### src/rtl/serial_subtractor_if.sv
// Handshake bundle for the bit-serial subtractor.
//   slave  : the subtractor side (accepts operands, produces the result)
//   master : the producer/consumer side (drives operands and out_ready)
// Signals
//   in_valid/in_ready/a_in/b_in      operand handshake
//   out_valid/out_ready/diff/borrow_out  result handshake
//   busy                             high while bits are being shifted
interface serial_subtractor_if #(
    parameter int WIDTH = 8
);
    logic             in_valid;
    logic             in_ready;
    logic [WIDTH-1:0] a_in;
    logic [WIDTH-1:0] b_in;
    logic             out_valid;
    logic             out_ready;
    logic [WIDTH-1:0] diff;
    logic             borrow_out;
    logic             busy;

    modport slave (
        input  in_valid, a_in, b_in, out_ready,
        output in_ready, out_valid, diff, borrow_out, busy
    );

    modport master (
        output in_valid, a_in, b_in, out_ready,
        input  in_ready, out_valid, diff, borrow_out, busy
    );
endinterface

### src/rtl/serial_subtractor.sv
// Bit-serial unsigned subtractor: diff = a_in - b_in (mod 2^WIDTH), LSB first,
// one bit per clock through a single full-subtractor cell and a borrow flop.
// Ports
//   clk    : rising-edge clock
//   rst_n  : asynchronous active-low reset
//   bus    : serial_subtractor_if.slave (operand/result handshakes, busy)
// Operands are captured on the accepting edge; the result is presented WIDTH
// cycles later and held until the consumer takes it. All outputs come straight
// from flops or decoded state, so no input reaches an output combinationally.
module serial_subtractor #(
    parameter int WIDTH = 8
) (
    input  logic                 clk,
    input  logic                 rst_n,
    serial_subtractor_if.slave   bus
);
    localparam int              CW   = (WIDTH > 2) ? $clog2(WIDTH) : 1;
    localparam logic [CW-1:0]   LAST = CW'(WIDTH - 1);

    typedef enum logic [1:0] {IDLE, RUN, DONE} state_t;

    state_t           state_q, state_d;
    logic [WIDTH-1:0] sa_q, sa_d;
    logic [WIDTH-1:0] sb_q, sb_d;
    logic [WIDTH-1:0] sr_q, sr_d;
    logic [WIDTH-1:0] diff_q, diff_d;
    logic             bf_q, bf_d;
    logic             borrow_q, borrow_d;
    logic [CW-1:0]    cnt_q, cnt_d;
    logic             d_bit;
    logic [WIDTH-1:0] sr_next;

    always_comb begin
        state_d  = state_q;
        sa_d     = sa_q;
        sb_d     = sb_q;
        sr_d     = sr_q;
        diff_d   = diff_q;
        bf_d     = bf_q;
        borrow_d = borrow_q;
        cnt_d    = cnt_q;

        // Full-subtractor cell on the current LSBs
        d_bit   = sa_q[0] ^ sb_q[0] ^ bf_q;
        sr_next = {d_bit, sr_q[WIDTH-1:1]};

        case (state_q)
            IDLE: begin
                if (bus.in_valid) begin
                    sa_d    = bus.a_in;
                    sb_d    = bus.b_in;
                    sr_d    = '0;
                    bf_d    = 1'b0;
                    cnt_d   = '0;
                    state_d = RUN;
                end
            end
            RUN: begin
                bf_d  = (~sa_q[0] & sb_q[0]) | (~(sa_q[0] ^ sb_q[0]) & bf_q);
                sr_d  = sr_next;
                sa_d  = sa_q >> 1;
                sb_d  = sb_q >> 1;
                cnt_d = cnt_q + CW'(1);
                if (cnt_q == LAST) begin
                    // Last bit: publish the completed word and the final borrow
                    diff_d   = sr_next;
                    borrow_d = bf_d;
                    state_d  = DONE;
                end
            end
            DONE: begin
                if (bus.out_ready) state_d = IDLE;
            end
            default: state_d = IDLE;
        endcase
    end

    always_ff @(posedge clk or negedge rst_n) begin
        if (!rst_n) begin
            state_q  <= IDLE;
            sa_q     <= '0;
            sb_q     <= '0;
            sr_q     <= '0;
            diff_q   <= '0;
            bf_q     <= 1'b0;
            borrow_q <= 1'b0;
            cnt_q    <= '0;
        end else begin
            state_q  <= state_d;
            sa_q     <= sa_d;
            sb_q     <= sb_d;
            sr_q     <= sr_d;
            diff_q   <= diff_d;
            bf_q     <= bf_d;
            borrow_q <= borrow_d;
            cnt_q    <= cnt_d;
        end
    end

    assign bus.in_ready   = (state_q == IDLE);
    assign bus.busy       = (state_q == RUN);
    assign bus.out_valid  = (state_q == DONE);
    assign bus.diff       = diff_q;
    assign bus.borrow_out = borrow_q;
endmodule
### src/flat_wrapper.sv
// flat-port wrapper written by rule: the top's interface ports become plain ports
module serial_subtractor_flat 
#(
    parameter int WIDTH = 8
)
  (clk, rst_n, bus_in_valid, bus_a_in, bus_b_in, bus_out_ready, bus_in_ready, bus_out_valid, bus_diff, bus_borrow_out, bus_busy);
  serial_subtractor_if #(.WIDTH(WIDTH)) bus_i ();
  input  logic clk;
  input  logic rst_n;
  input wire logic [$bits(bus_i.in_valid)-1:0] bus_in_valid;
  input wire logic [$bits(bus_i.a_in)-1:0] bus_a_in;
  input wire logic [$bits(bus_i.b_in)-1:0] bus_b_in;
  input wire logic [$bits(bus_i.out_ready)-1:0] bus_out_ready;
  output wire logic [$bits(bus_i.in_ready)-1:0] bus_in_ready;
  output wire logic [$bits(bus_i.out_valid)-1:0] bus_out_valid;
  output wire logic [$bits(bus_i.diff)-1:0] bus_diff;
  output wire logic [$bits(bus_i.borrow_out)-1:0] bus_borrow_out;
  output wire logic [$bits(bus_i.busy)-1:0] bus_busy;
  assign bus_i.in_valid = bus_in_valid;
  assign bus_i.a_in = bus_a_in;
  assign bus_i.b_in = bus_b_in;
  assign bus_i.out_ready = bus_out_ready;
  assign bus_in_ready = bus_i.in_ready;
  assign bus_out_valid = bus_i.out_valid;
  assign bus_diff = bus_i.diff;
  assign bus_borrow_out = bus_i.borrow_out;
  assign bus_busy = bus_i.busy;
  serial_subtractor #(.WIDTH(WIDTH)) u_core (.clk(clk), .rst_n(rst_n), .bus(bus_i));
endmodule
### config.mk
export PLATFORM = asap7
export DESIGN_NAME = serial_subtractor_flat
export DESIGN_NICKNAME = d
export VERILOG_FILES = /design/src/rtl/serial_subtractor_if.sv /design/src/rtl/serial_subtractor.sv /design/src/flat_wrapper.sv
export SDC_FILE = /design/constraint.sdc
export NUM_CORES = 1
export LEC_CHECK = 0
export ABC_AREA = 1
export BUFFER_PORTS_ARGS = -buffer_cell BUFx2_ASAP7_75t_R
export CAP_MARGIN = 20
export CELL_PAD_IN_SITES_DETAIL_PLACEMENT = 0
export CELL_PAD_IN_SITES_GLOBAL_PLACEMENT = 1
export CORE_MARGIN = 0.5
export CORE_UTILIZATION = 30
export CORNER = BC
export DETAILED_ROUTE_END_ITERATION = 6
export HOLD_SLACK_MARGIN = 3.0
export PLACE_DENSITY_LB_ADDON = 0.1
export SLEW_MARGIN = 20
export SYNTH_ARGS = -nofsm -noshare
export SYNTH_HDL_FRONTEND = slang
export SYNTH_SLANG_ARGS = --single-unit
### constraint.sdc
# times in ps, capacitances in fF
create_clock -name clk -period 155 [get_ports clk]
set_clock_uncertainty 10 [all_clocks]
set_input_delay 31 -clock clk [delete_from_list [all_inputs] [get_ports clk]]
set_output_delay 31 -clock clk [all_outputs]
set_load 5 [all_outputs]
## After elaboration in Yosys (flattened, before gate mapping)

Index checks and enable logic that the tools add are counted.

- Flip-flop bits (word level): 39
- Latch bits: 0
- Memory bits (writable): 0
- Bits in read-only memories: 0
- Bits of input ports: 20
- Output and inout port bits: 12
- Memories: 0

- Add/sub/neg operators: 1
- Multipliers: 0
- Divide/modulo/power cells: 0
- $lt $le $gt $ge: 0
- Eq/ne operators: 6
- Shift operators: 0
- Multiplexer cells: 14
- Bitwise operators: 7
- Reductions and logical operators: 5

Operators with widths:

| kind | count |
|---|---|
| 8-bit one-hot mux with 2 select lines | 3 |
| 8-bit two-way mux | 3 |
| 2-bit two-way mux | 3 |
| 2-bit one-hot mux with 3 select lines | 1 |
| 3-bit one-hot mux with 2 select lines | 1 |
| 2-bit inequality test (second input constant) | 2 |
| 2-bit AND reduction | 2 |
| 3-bit by 1-bit adder with 3-bit output (second input constant) | 1 |
| 3-bit equality test (second input constant) | 1 |
| 3-bit two-way mux | 1 |
| 3-bit AND reduction | 1 |
| 1-bit bitwise AND | 2 |
| 2-bit by 1-bit equality test with 1-bit output (second input constant) | 1 |
| 2-bit equality test (second input constant) | 1 |
| 2-bit logical NOT | 1 |
| 2-bit by 1-bit inequality test with 1-bit output (second input constant) | 1 |
| 1-bit inverter | 2 |
| 1-bit one-hot mux with 2 select lines | 1 |
| 2-bit nonzero test | 1 |
| 1-bit bitwise XOR | 2 |
| 1-bit two-way mux | 1 |
| 1-bit bitwise OR | 1 |

## Logic depth before layout (Yosys ltp)

Gate-level depths: netlist of run 1.

- Word-level depth: 5
- Mapped depth: 7
- Depth with buffers taken out: 5

## Worst setup path before layout of run 1

OpenSTA, ideal clock, no wires.

- Path kind: register -> register
- Start point: register u_core.state_q[1]
- End point: register u_core.diff_q[6] (netlist: u_core.bus.diff[6])
- Arrival time: 141.7 ps
- Setup slack: -11.7 ps
- Stages on the path, launching flop included: 8
- Period minus slack after synthesis: 166.7 ps
- Cell sequence: DFFASRHQNx1 BUFx12f INVx6 NOR2x2 INVx5 BUFx12f OAI21x1 NAND2x2

- Longest elaborated chain between the ends: 2

Ends and longest elaborated chain:

| element | line | RTL |
|---|---|---|
| start: declaration | serial_subtractor.sv:22 | `state_t state_q, state_d;` |
| start signal: assignment | serial_subtractor.sv:89 | `state_q <= state_d;` |
| 2-bit by 1-bit equality test with 1-bit output | serial_subtractor.sv:47 | `case (state_q)` |
| 2-bit AND reduction (no source line) | - |  |
| end signal: assignment | serial_subtractor.sv:93 | `diff_q <= diff_d;` |
| end: declaration | serial_subtractor.sv:26 | `logic [WIDTH-1:0] diff_q, diff_d;` |

No other way between the ends.
A chain may end at the register's enable or synchronous reset.

## Worst setup path after layout of run 1

- Start point: register u_core.state_q[1]
- End point: output bus_in_ready

- Longest elaborated chain between the ends: 1

Ends and longest elaborated chain:

| element | line | RTL |
|---|---|---|
| 2-bit logical NOT | serial_subtractor.sv:100 | `assign bus.in_ready = (state_q == IDLE);` |
| end: declaration | flat_wrapper.sv:14 | `output wire logic [$bits(bus_i.in_ready)-1:0] bus_in_ready;` |

No other way between the ends.

==> results of run 1 <==
-- per-layer routing --
layer | GRT usage (%) | vias to the layer above | wire length, µm
M6 | 0 | 0 | 0
M5 | 1.50 | 0 | 11
M2 | 15.2 | 1317 | 281
M7 | 0 | - | 0
M1 | - | 970 | -
M4 | 1.51 | 21 | 25
M3 | 13.1 | 57 | 345
-- how the worst max path moves through the flow --
stage | start | endpoint | cells past startpoint
final | u_core.state_q[1] | bus_in_ready | 4
after global routing | u_core.state_q[1] | bus_in_ready | 4
after CTS | u_core.state_q[1] | bus_in_ready | 4
after detailed placement | u_core.state_q[0] | bus_in_ready | 3
after global placement | u_core.state_q[0] | bus_in_ready | 3
after floorplan | u_core.state_q[1] | u_core.bus.diff[6] | 7
-- what timing repair did --
item / 4_1_cts / 5_1_grt
hold buffers: 17 / 1
setup buffers: 26 / 10
hold endpoints to repair: 28 / 1
cloned: 4 / 1
resized for setup: 72 / 8
pin swaps: 17 / 7
setup endpoints to repair: 47 / 50
-- critical path, stage by stage, from the launching register on --
cell	delay [ps]
DFFASRHQNx1	46
BUFx6f	19
BUFx12f	14
AND2x4	13
BUFx6f	13
-- kinds of logic after synthesis --
group	after synthesis	synth area share (%)
AO/OA/AOI/OAI	53	18.7
XOR/XNOR	1	0.470
adder cells (fa/ha/maj)	1	0.598
buffers and inverters	68	12.7
flip-flops	38	42.2
other	1	0.128
AND/OR/NAND/NOR	74	25.1
-- sequential cells by signal, summed over array words and instances (netlist names) --
| signal | flops |
|---|---|
| u_core.bus.borrow_out | 1 |
| u_core.cnt_q | 3 |
| u_core.state_q | 2 |
| u_core.bf_q | 1 |
| u_core.sr_q | 7 |
| u_core.bus.diff | 8 |
| u_core.sb_q | 8 |
| u_core.sa_q | 8 |
-- final cells by class --
class                           instances  area, µm²
Sequential cell                        38       14.4
Clock buffer                            5      0.365
Multi-Input combinational cell        129       16.9
Fill cell                             598       61.6
Inverter                               54       2.65
Timing Repair Buffer                  112       11.1
Tie cell                               38       1.66
Timing Repair inverter                  2      0.233
Tap cell                               78       2.27
Clock inverter                          3      0.248
-- cells in the final DEF (no fill, tap or decap), drive strengths merged --
cell	Yosys	routed
NAND3	23	23
BUF	14	117
AND2	1	1
NAND2	29	29
AND3	2	2
OA21	1	1
NOR3	1	1
DFFASRHQN	38	38
AO21	2	2
XNOR2	1	1
INV	54	59
NOR2	18	18
OAI22	10	10
OAI21	25	25
AOI21	15	15
TIEHI	1	38
FA	1	1
-- through the flow --
| stage | setup TNS [ps] | area [µm²] |
|---|---|---|
| 6_report | -744 | 49.8 |
| 5_1_grt | -1001 | 49.8 |
| 4_1_cts | -452 | 48.6 |
| 3_5_place_dp | -22.3 | 41.3 |
| 3_3_place_gp | -58.9 | 41.3 |
| 2_1_floorplan | -24.3 | 35.8 |
-- report_power, final --
part / switching [mW] / internal [mW] / total, mW
clock: 0.138 / 0.0570 / 0.195
sequential: 0.140 / 0.611 / 0.751
combinational: 1.07 / 0.937 / 2.01
total: 1.35 / 1.61 / 2.95
==> results_dict.tcl, run 1 <==
set metrics [dict create \
    ys_top_cells_by_area "DFFASRHQNx1 (42%), NAND3x1 (11%), OAI21x1 (8.5%)" \
    r2r_end "u_core.sa_q[1]" \
    end_kind "output pin" \
    dp_hpwl_um 442 \
    portBuffers 31 \
    holdWs_ps 4.47 \
    status "finished with violations" \
    p_leak_nw 27.3 \
    cts_tree "done" \
    drive_gt1_share_pct 40.7 \
    period_share_pct 121 \
    dr.pass1.iters 2 \
    path_class "reg -> out" \
    hold_end "u_core.sb_q[0]" \
    postSynthAreaPerCell_um2 0.145 \
    synthCells 236 \
    grt_pass1_vias 2349 \
    critPathArrivalTime_ps 146 \
    synthesis.area_um2 34.1 \
    ys_seq_elements 38 \
    routed_wl_um 663 \
    dieArea_um2 136 \
    design.core.area_um2 111 \
    clkTransAtPathRegs_ps 29 \
    slew_violations 0 \
    startpoint_type "flop" \
    synth_top_area_cell "DFFASRHQNx1" \
    reg2reg_from "u_core.state_q[0]" \
    ys.warnings.count 1 \
    synthTopCellsByCount "INVx1 (51), DFFASRHQNx1 (38), NAND2x1 (26), OAI21x1 (25), NAND3x1 (23)" \
    power_mw 2.95 \
    routed_via_density 5.15 \
    cts_root_buffer "BUFx2" \
    clock_sinks 38 \
    ios 32 \
    yosysSeqAreaShare_pct 42.2 \
    holdPathStages 5 \
    num-nets-final 401 \
    post-place-ws_ps -6.33 \
    drc 0 \
    path_max_fanout 3 \
    cts_buffers 5 \
    max_freq_mhz 5350 \
    async_flop_share_pct 100 \
    power_density_mw_per_mm2 59300 \
    final_cells 459 \
    hold_violations 0 \
    die_w_um 11.7 \
    finalSetupViolCount 41 \
    grt_setup_unrepaired "yes" \
    wl_per_cell_um 1.44 \
    slew_headroom_pct 78.9 \
    violations "setup timing" \
    reg2regPathDepth 6 \
    start_util_pct 30.6 \
    drv_cap 0 \
    max-vdd-ir-drop_mv 21.6 \
    worstSkewPairLatency_ps 40 \
    synth.most_common_cell "INVx1" \
    groute.usage.overall_pct 6.41 \
    n_antenna_cell 0 \
    grt_overflow 0 \
    clockBufferDepth 2 \
    synth_ff_type "DFFASRHQNx1" \
    tightestPinTransition_ps 67.5 \
    syn2layout_area_growth_pct 45.9 \
    vias 2365 \
    fp-row-count 39 \
    fp.dieH_um 11.7 \
    drtAntennaViolNets 0 \
    utilization_pct 44.7 \
    hp-start "bus_b_in[0]" \
    required_ps 114 \
    drtIter0Drc 69 \
    gp_congestion 0.523 \
    grt_pass1_wl_um 1100 \
    reg2reg_slack_ps -26 \
    hold_class "in -> reg" \
    worst_slack_ps -31.8 \
    h-tree-depth 2 \
    yosysUniqueCellTypes 26 \
    fin_crit_ps 187 \
    dp.cells 394 \
    grt_start_max_net_pins 18 \
    synth.top_cell.area_share_pct 42.2 \
]
Power figures use the tool's default switching activity.
==> run 2: changes to the inputs <==
--- a/config.mk
+++ b/config.mk
@@ -10,12 +10,12 @@
 export CAP_MARGIN = 20
 export CELL_PAD_IN_SITES_DETAIL_PLACEMENT = 0
 export CELL_PAD_IN_SITES_GLOBAL_PLACEMENT = 1
-export CORE_MARGIN = 0.5
+export CORE_MARGIN = 1.2
 export CORE_UTILIZATION = 30
 export CORNER = BC
 export DETAILED_ROUTE_END_ITERATION = 6
 export HOLD_SLACK_MARGIN = 3.0
-export PLACE_DENSITY_LB_ADDON = 0.1
+export PLACE_DENSITY = 0.58
 export SLEW_MARGIN = 20
 export SYNTH_ARGS = -nofsm -noshare
 export SYNTH_HDL_FRONTEND = slang
==> run 2 against run 1 <==
  * Critical endpoint is now bus_out_valid
  * Hold slack lost 0.29 ps
  * Via count shrank 2.2%
  * Sequential power shrank 0.5%
  * The flow still finishes with violations (setup timing)
==> results_dict.tcl, run 2 (synthesis results as in run 1) <==
set metrics [dict create \
    p_leak_nw 27.3 \
    worstSkewPairLatency_ps 39 \
    wl_per_cell_um 1.45 \
    gp_congestion 0.526 \
    dr.pass1.iters 3 \
    worst_slack_ps -29.7 \
    path_class "reg -> out" \
    path_max_fanout 4 \
    fin_crit_ps 185 \
    ios 32 \
    dp_hpwl_um 445 \
    drtIter0Drc 22 \
    clkTransAtPathRegs_ps 28 \
    portBuffers 31 \
    dp.cells 397 \
    grt_setup_unrepaired "yes" \
    critPathArrivalTime_ps 144 \
    hold_class "in -> reg" \
    drive_gt1_share_pct 39.2 \
    grt_overflow 0 \
    drtAntennaViolNets 0 \
    holdWs_ps 4.19 \
    status "finished with violations" \
    utilization_pct 45.5 \
    finalSetupViolCount 40 \
    clock_sinks 38 \
    start_util_pct 31.4 \
    post-place-ws_ps -7.82 \
    startpoint_type "flop" \
    grt_pass1_wl_um 1120 \
    tightestPinTransition_ps 60.1 \
    grt_pass1_vias 2366 \
    design.core.area_um2 109 \
    reg2regPathDepth 6 \
    groute.usage.overall_pct 5.10 \
    drc 0 \
    fp-row-count 38 \
    fp.dieH_um 13.1 \
    period_share_pct 119 \
    required_ps 114 \
    num-nets-final 395 \
    routed_via_density 5.13 \
    dieArea_um2 171 \
    end_kind "output pin" \
    wl_m4_um 38 \
    m3_length_um 335 \
    violations "setup timing" \
    max-vdd-ir-drop_mv 20.2 \
    layout_commonest_cell "INVx1" \
    power_mw 2.97 \
    syn2layout_area_growth_pct 44.7 \
    cts_tree "done" \
    max_freq_mhz 5420 \
    final_cells 451 \
    hold_violations 0 \
    grt_start_max_net_pins 15 \
    clockBufferDepth 2 \
    power_density_mw_per_mm2 60100 \
    final.fill_count 591 \
    h-tree-depth 2 \
    final_cell_mix "INVx1 (49), BUFx3 (44), BUFx2 (38), DFFASRHQNx1 (38), TIEHIx1 (38)" \
    cts_buffers 5 \
    slew_headroom_pct 81.2 \
    vias 2313 \
    n_antenna_cell 0 \
    wl_m2_um 269 \
    routed_wl_um 656 \
    drv_cap 0 \
    slew_violations 0 \
    die_w_um 13.1 \
    cts_root_buffer "BUFx2" \
    holdPathStages 5 \
]
## run 2: cell types whose count changed in the layout (fill, tap and decap cells not counted), moves of 2 or more
cell and delta:
INVx3 -2, BUFx6f +4, NAND3x2 -3, NAND3x1 +3, BUFx3 -7, INVx4 +2
BUFx2 -4, INVx5 -2
## run 2: worst paths after layout
check,startpoint,end,slack (ps)
max reg2reg,u_core.state_q[0],u_core.sr_q[4],-26
max in group asynchronous,rst_n,u_core.sa_q[0],98
max,u_core.state_q[1],bus_out_valid,-30
min in group asynchronous,rst_n,u_core.bus.diff[4],13
min,bus_b_in[1],u_core.sb_q[1],4
min reg2reg,u_core.sr_q[7],u_core.sr_q[6],27
## run 2: timing repair
action	4_1_cts	5_1_grt
gates cloned	3	2
setup buffers	23	5
setup endpoints to repair	44	50
hold buffers	12	2
hold endpoints to repair	19	2
resized for setup	65	12
pin swaps	8	4
## run 2: cell type report
cell class	count	area, µm²	area share (%)
well taps	76	2.22	4.49
inverters	54	2.61	5.28
repair buffers	105	10.8	21.9
tie cells	38	1.66	3.36
clock buffers	7	0.773	1.56
repair inverters	3	0.321	0.649
flip-flops and latches	38	14.4	29.2
clock inverters	1	0.0875	0.177
multi-input cells	129	16.5	33.5
## run 2: worst max-delay path, cell delays in order (launching register included)
cell and delay [ps]:
DFFASRHQNx1 46, BUFx6f 19, BUFx12f 15, NOR2x2 7, BUFx6f 15
## run 2: metal layers
layer | part of all wire [%] | global-route usage (%) | vias to the layer above
M1 | - | - | 961
M7 | 0 | 0 | -
M2 | 41 | 11.2 | 1279
M3 | 51 | 10.5 | 57
M4 | 5.8 | 1.80 | 16
M5 | 2.0 | 1.27 | 0
M6 | 0 | 0 | 0
## run 2: report_power, final
| part | total [mW] | internal, mW | switching [mW] |
|---|---|---|---|
| sequential | 0.747 | 0.611 | 0.136 |
| combinational | 1.97 | 0.916 | 1.05 |
| clock | 0.252 | 0.121 | 0.132 |
## run 2: stage by stage
stage                     setup TNS, ps  instance area, µm²
after floorplan                   -24.3                35.8
after global placement            -7.93                41.7
after detailed placement          -10.1                41.7
after CTS                          -582                48.3
after global routing               -862                49.4
final                              -687                49.4
==> run 3: changes to the inputs <==
--- a/config.mk
+++ b/config.mk
@@ -5,8 +5,7 @@
 export SDC_FILE = /design/constraint.sdc
 export NUM_CORES = 1
 export LEC_CHECK = 0
-export ABC_AREA = 1
-export BUFFER_PORTS_ARGS = -buffer_cell BUFx2_ASAP7_75t_R
+export ABC_AREA = 0
 export CAP_MARGIN = 20
 export CELL_PAD_IN_SITES_DETAIL_PLACEMENT = 0
 export CELL_PAD_IN_SITES_GLOBAL_PLACEMENT = 1
@@ -14,8 +13,9 @@
 export CORE_UTILIZATION = 30
 export CORNER = BC
 export DETAILED_ROUTE_END_ITERATION = 6
+export DONT_BUFFER_PORTS = 1
 export HOLD_SLACK_MARGIN = 3.0
-export PLACE_DENSITY = 0.58
+export PLACE_DENSITY = 0.54
 export SLEW_MARGIN = 20
 export SYNTH_ARGS = -nofsm -noshare
 export SYNTH_HDL_FRONTEND = slang
==> run 3 against run 2 <==
  * The run still ends with setup timing unresolved
  * Area after synthesis shrank 20%
  * Final area down 28%
  * Routed wire length is 18% lower
  * Power shrank 24%
  * First-iteration DRC count rose by 4.5%
  * Sequential cell count unchanged
  * Clock power about the same
  * Largest cell class is now sequential cells
  * Highest routed layer unchanged
==> results_dict.tcl, run 3 <==
set metrics [dict create \
    slew_headroom_pct 61.7 \
    synthCells 178 \
    synthTopCellsByCount "DFFASRHQNx1 (38), INVx1 (31), AOI21x1 (14), OA211x2 (14), OR3x1 (14)" \
    max_freq_mhz 5450 \
    fp-row-count 34 \
    path_class "reg -> out" \
    grt_start_max_net_pins 39 \
    synth_top_area_cell "DFFASRHQNx1" \
    final.fill_count 469 \
    drive_gt1_share_pct 38.4 \
    worst_slack_ps -28.5 \
    synth.most_common_cell "DFFASRHQNx1" \
    clkTransAtPathRegs_ps 26 \
    wl_m2_um 232 \
    portBuffers 0 \
    placed_cell_area_um2 31.8 \
    clock_sinks 38 \
    final_cells 331 \
    reg2reg_slack_ps -28 \
    dp.cells 293 \
    grt_pass1_vias 1809 \
    start_util_pct 31.5 \
    hold_violations 0 \
    max-vdd-ir-drop_mv 9.99 \
    m3_length_um 250 \
    hp-start "bus_in_valid" \
    fin_crit_ps 183 \
    period_share_pct 118 \
    hold_class "in -> reg" \
    synth_ff_type "DFFASRHQNx1" \
    num-nets-final 284 \
    cts_tree "done" \
    p_leak_nw 17.4 \
    dieArea_um2 143 \
    wl_per_cell_um 1.63 \
    clockBufferDepth 2 \
    violations "setup timing" \
    utilization_pct 41.2 \
    design.core.area_um2 86.8 \
    status "finished with violations" \
    syn2layout_area_growth_pct 31.0 \
    power_density_mw_per_mm2 63000 \
    end_kind "output pin" \
    routed_via_density 5.58 \
    final_cell_mix "DFFASRHQNx1 (38), TIEHIx1 (38), INVx1 (28)" \
    routed_wl_um 539 \
    n_antenna_cell 0 \
    register_area_um2 14.4 \
    grt_overflow 0 \
    async_flop_share_pct 100 \
    path_max_fanout 2 \
    yosysSeqAreaShare_pct 52.8 \
    drc 0 \
    drtAntennaViolNets 0 \
    yosysUniqueCellTypes 27 \
    dp_hpwl_um 350 \
    grt_setup_unrepaired "yes" \
    drtIter0Drc 23 \
    ys_top_cells_by_area "DFFASRHQNx1 (53%), AOI21x1 (6.0%), OA211x2 (6.0%)" \
    holdPathStages 3 \
    drv_cap 0 \
    fp.dieH_um 11.9 \
    slew_violations 0 \
    grt_util_m4_pct 1.86 \
    synthesis.area_um2 27.3 \
    ios 32 \
    m2_usage_pct 11.8 \
    vias 1848 \
    required_ps 114 \
    wl_m4_um 39 \
    worstSkewPairLatency_ps 39 \
    grt.busiest_layer "M2" \
    groute.usage.overall_pct 5.03 \
    cts_root_buffer "BUFx2" \
    finalSetupViolCount 39 \
    ys_seq_elements 38 \
    fin_area_um2 35.8 \
    synth.top_cell.area_share_pct 52.8 \
    critPathArrivalTime_ps 142 \
    multiInputGateArea_um2 10.4 \
    r2r_end "u_core.sa_q[2]" \
    tightestPinTransition_ps 123 \
    h-tree-depth 2 \
    dr.pass1.iters 2 \
    postSynthAreaPerCell_um2 0.153 \
    cp-startpoint "u_core.state_q[1]" \
    startpoint_type "flop" \
    power_mw 2.25 \
    tns_ps -743 \
    reg2regPathDepth 5 \
    gr-usage-m3_pct 9.47 \
    gp_congestion 0.515 \
    grt_pass1_wl_um 900 \
    ys.warnings.count 1 \
    die_w_um 11.9 \
    cts_buffers 5 \
    hold_end "u_core.sa_q[7]" \
    reg2reg_from "u_core.state_q[1]" \
]
==> run 3: cell count changes in the layout (fill, tap and decap cells not counted), moves of 16 or more <==
cell	before	now
INVx1	49	28
OAI21x1	25	4
NAND3x1	22	0
NAND2x1	24	8
BUFx3	44	20
==> run 3: metrics by stage <==
stage	hold slack [ps]	worst slack, ps
3_3_place_gp	5.37	-7.69
6_report	4.93	-28.5
4_1_cts	3.07	-29.2
3_5_place_dp	5.19	-8.45
5_1_grt	3.30	-35.0
2_1_floorplan	4.10	-18.0
==> run 3: cells by family after synthesis <==
group	after synthesis	share of synthesized area (%)
compound gates	59	24.7
fa+ha+maj	1	0.748
buf+inv	44	9.62
flops	38	52.8
other cells	1	0.160
simple gates	35	12.0
==> run 3: how the worst max path moves through the flow <==
stage / cells past startpoint / slack (ps) / end
floorplan: 6 / -18 / u_core.sa_q[6]
global placement: 4 / -8 / u_core.sb_q[0]
detailed placement: 4 / -8 / u_core.sb_q[0]
CTS: 4 / -29 / bus_busy
global route: 4 / -35 / bus_busy
finish: 4 / -28 / bus_busy
==> run 3: repair_timing <==
action / 4_1_cts / 5_1_grt
hold buffers: 19 / 1
gates cloned: 1 / 0
setup endpoints to repair: 38 / 42
endpoints found under the hold margin: 57 / 1
gates resized for setup: 15 / 4
setup buffers: 6 / 4
pin swaps: 5 / 3
==> run 3: cell type report <==
cell class	instances	area share, %
Multi-Input combinational cell	95	29.1
Tap cell	68	5.55
Tie cell	38	4.65
Inverter	33	4.32
Timing Repair Buffer	52	13.8
Clock buffer	7	2.32
Sequential cell	38	40.3
==> run 3: metal layers <==
metal / share of wire [%] / vias to the layer above
M2: 43 / 1045
M3: 46 / 65
M1: - / 720
M6: 0 / 0
M7: 0 / -
M5: 3.0 / 0
M4: 7.2 / 18
==> run 3: worst max-delay path: stages, from the launching register on <==
cell and delay [ps]:
DFFASRHQNx1 50, BUFx3 20, NAND2x2 11, INVx4 6, BUFx6f 14
==> run 3: where the power goes <==
part	leakage, nW	internal (mW)	switching (mW)
clock	0.674	0.131	0.122
combinational	12.3	0.626	0.616
sequential	4.38	0.629	0.130
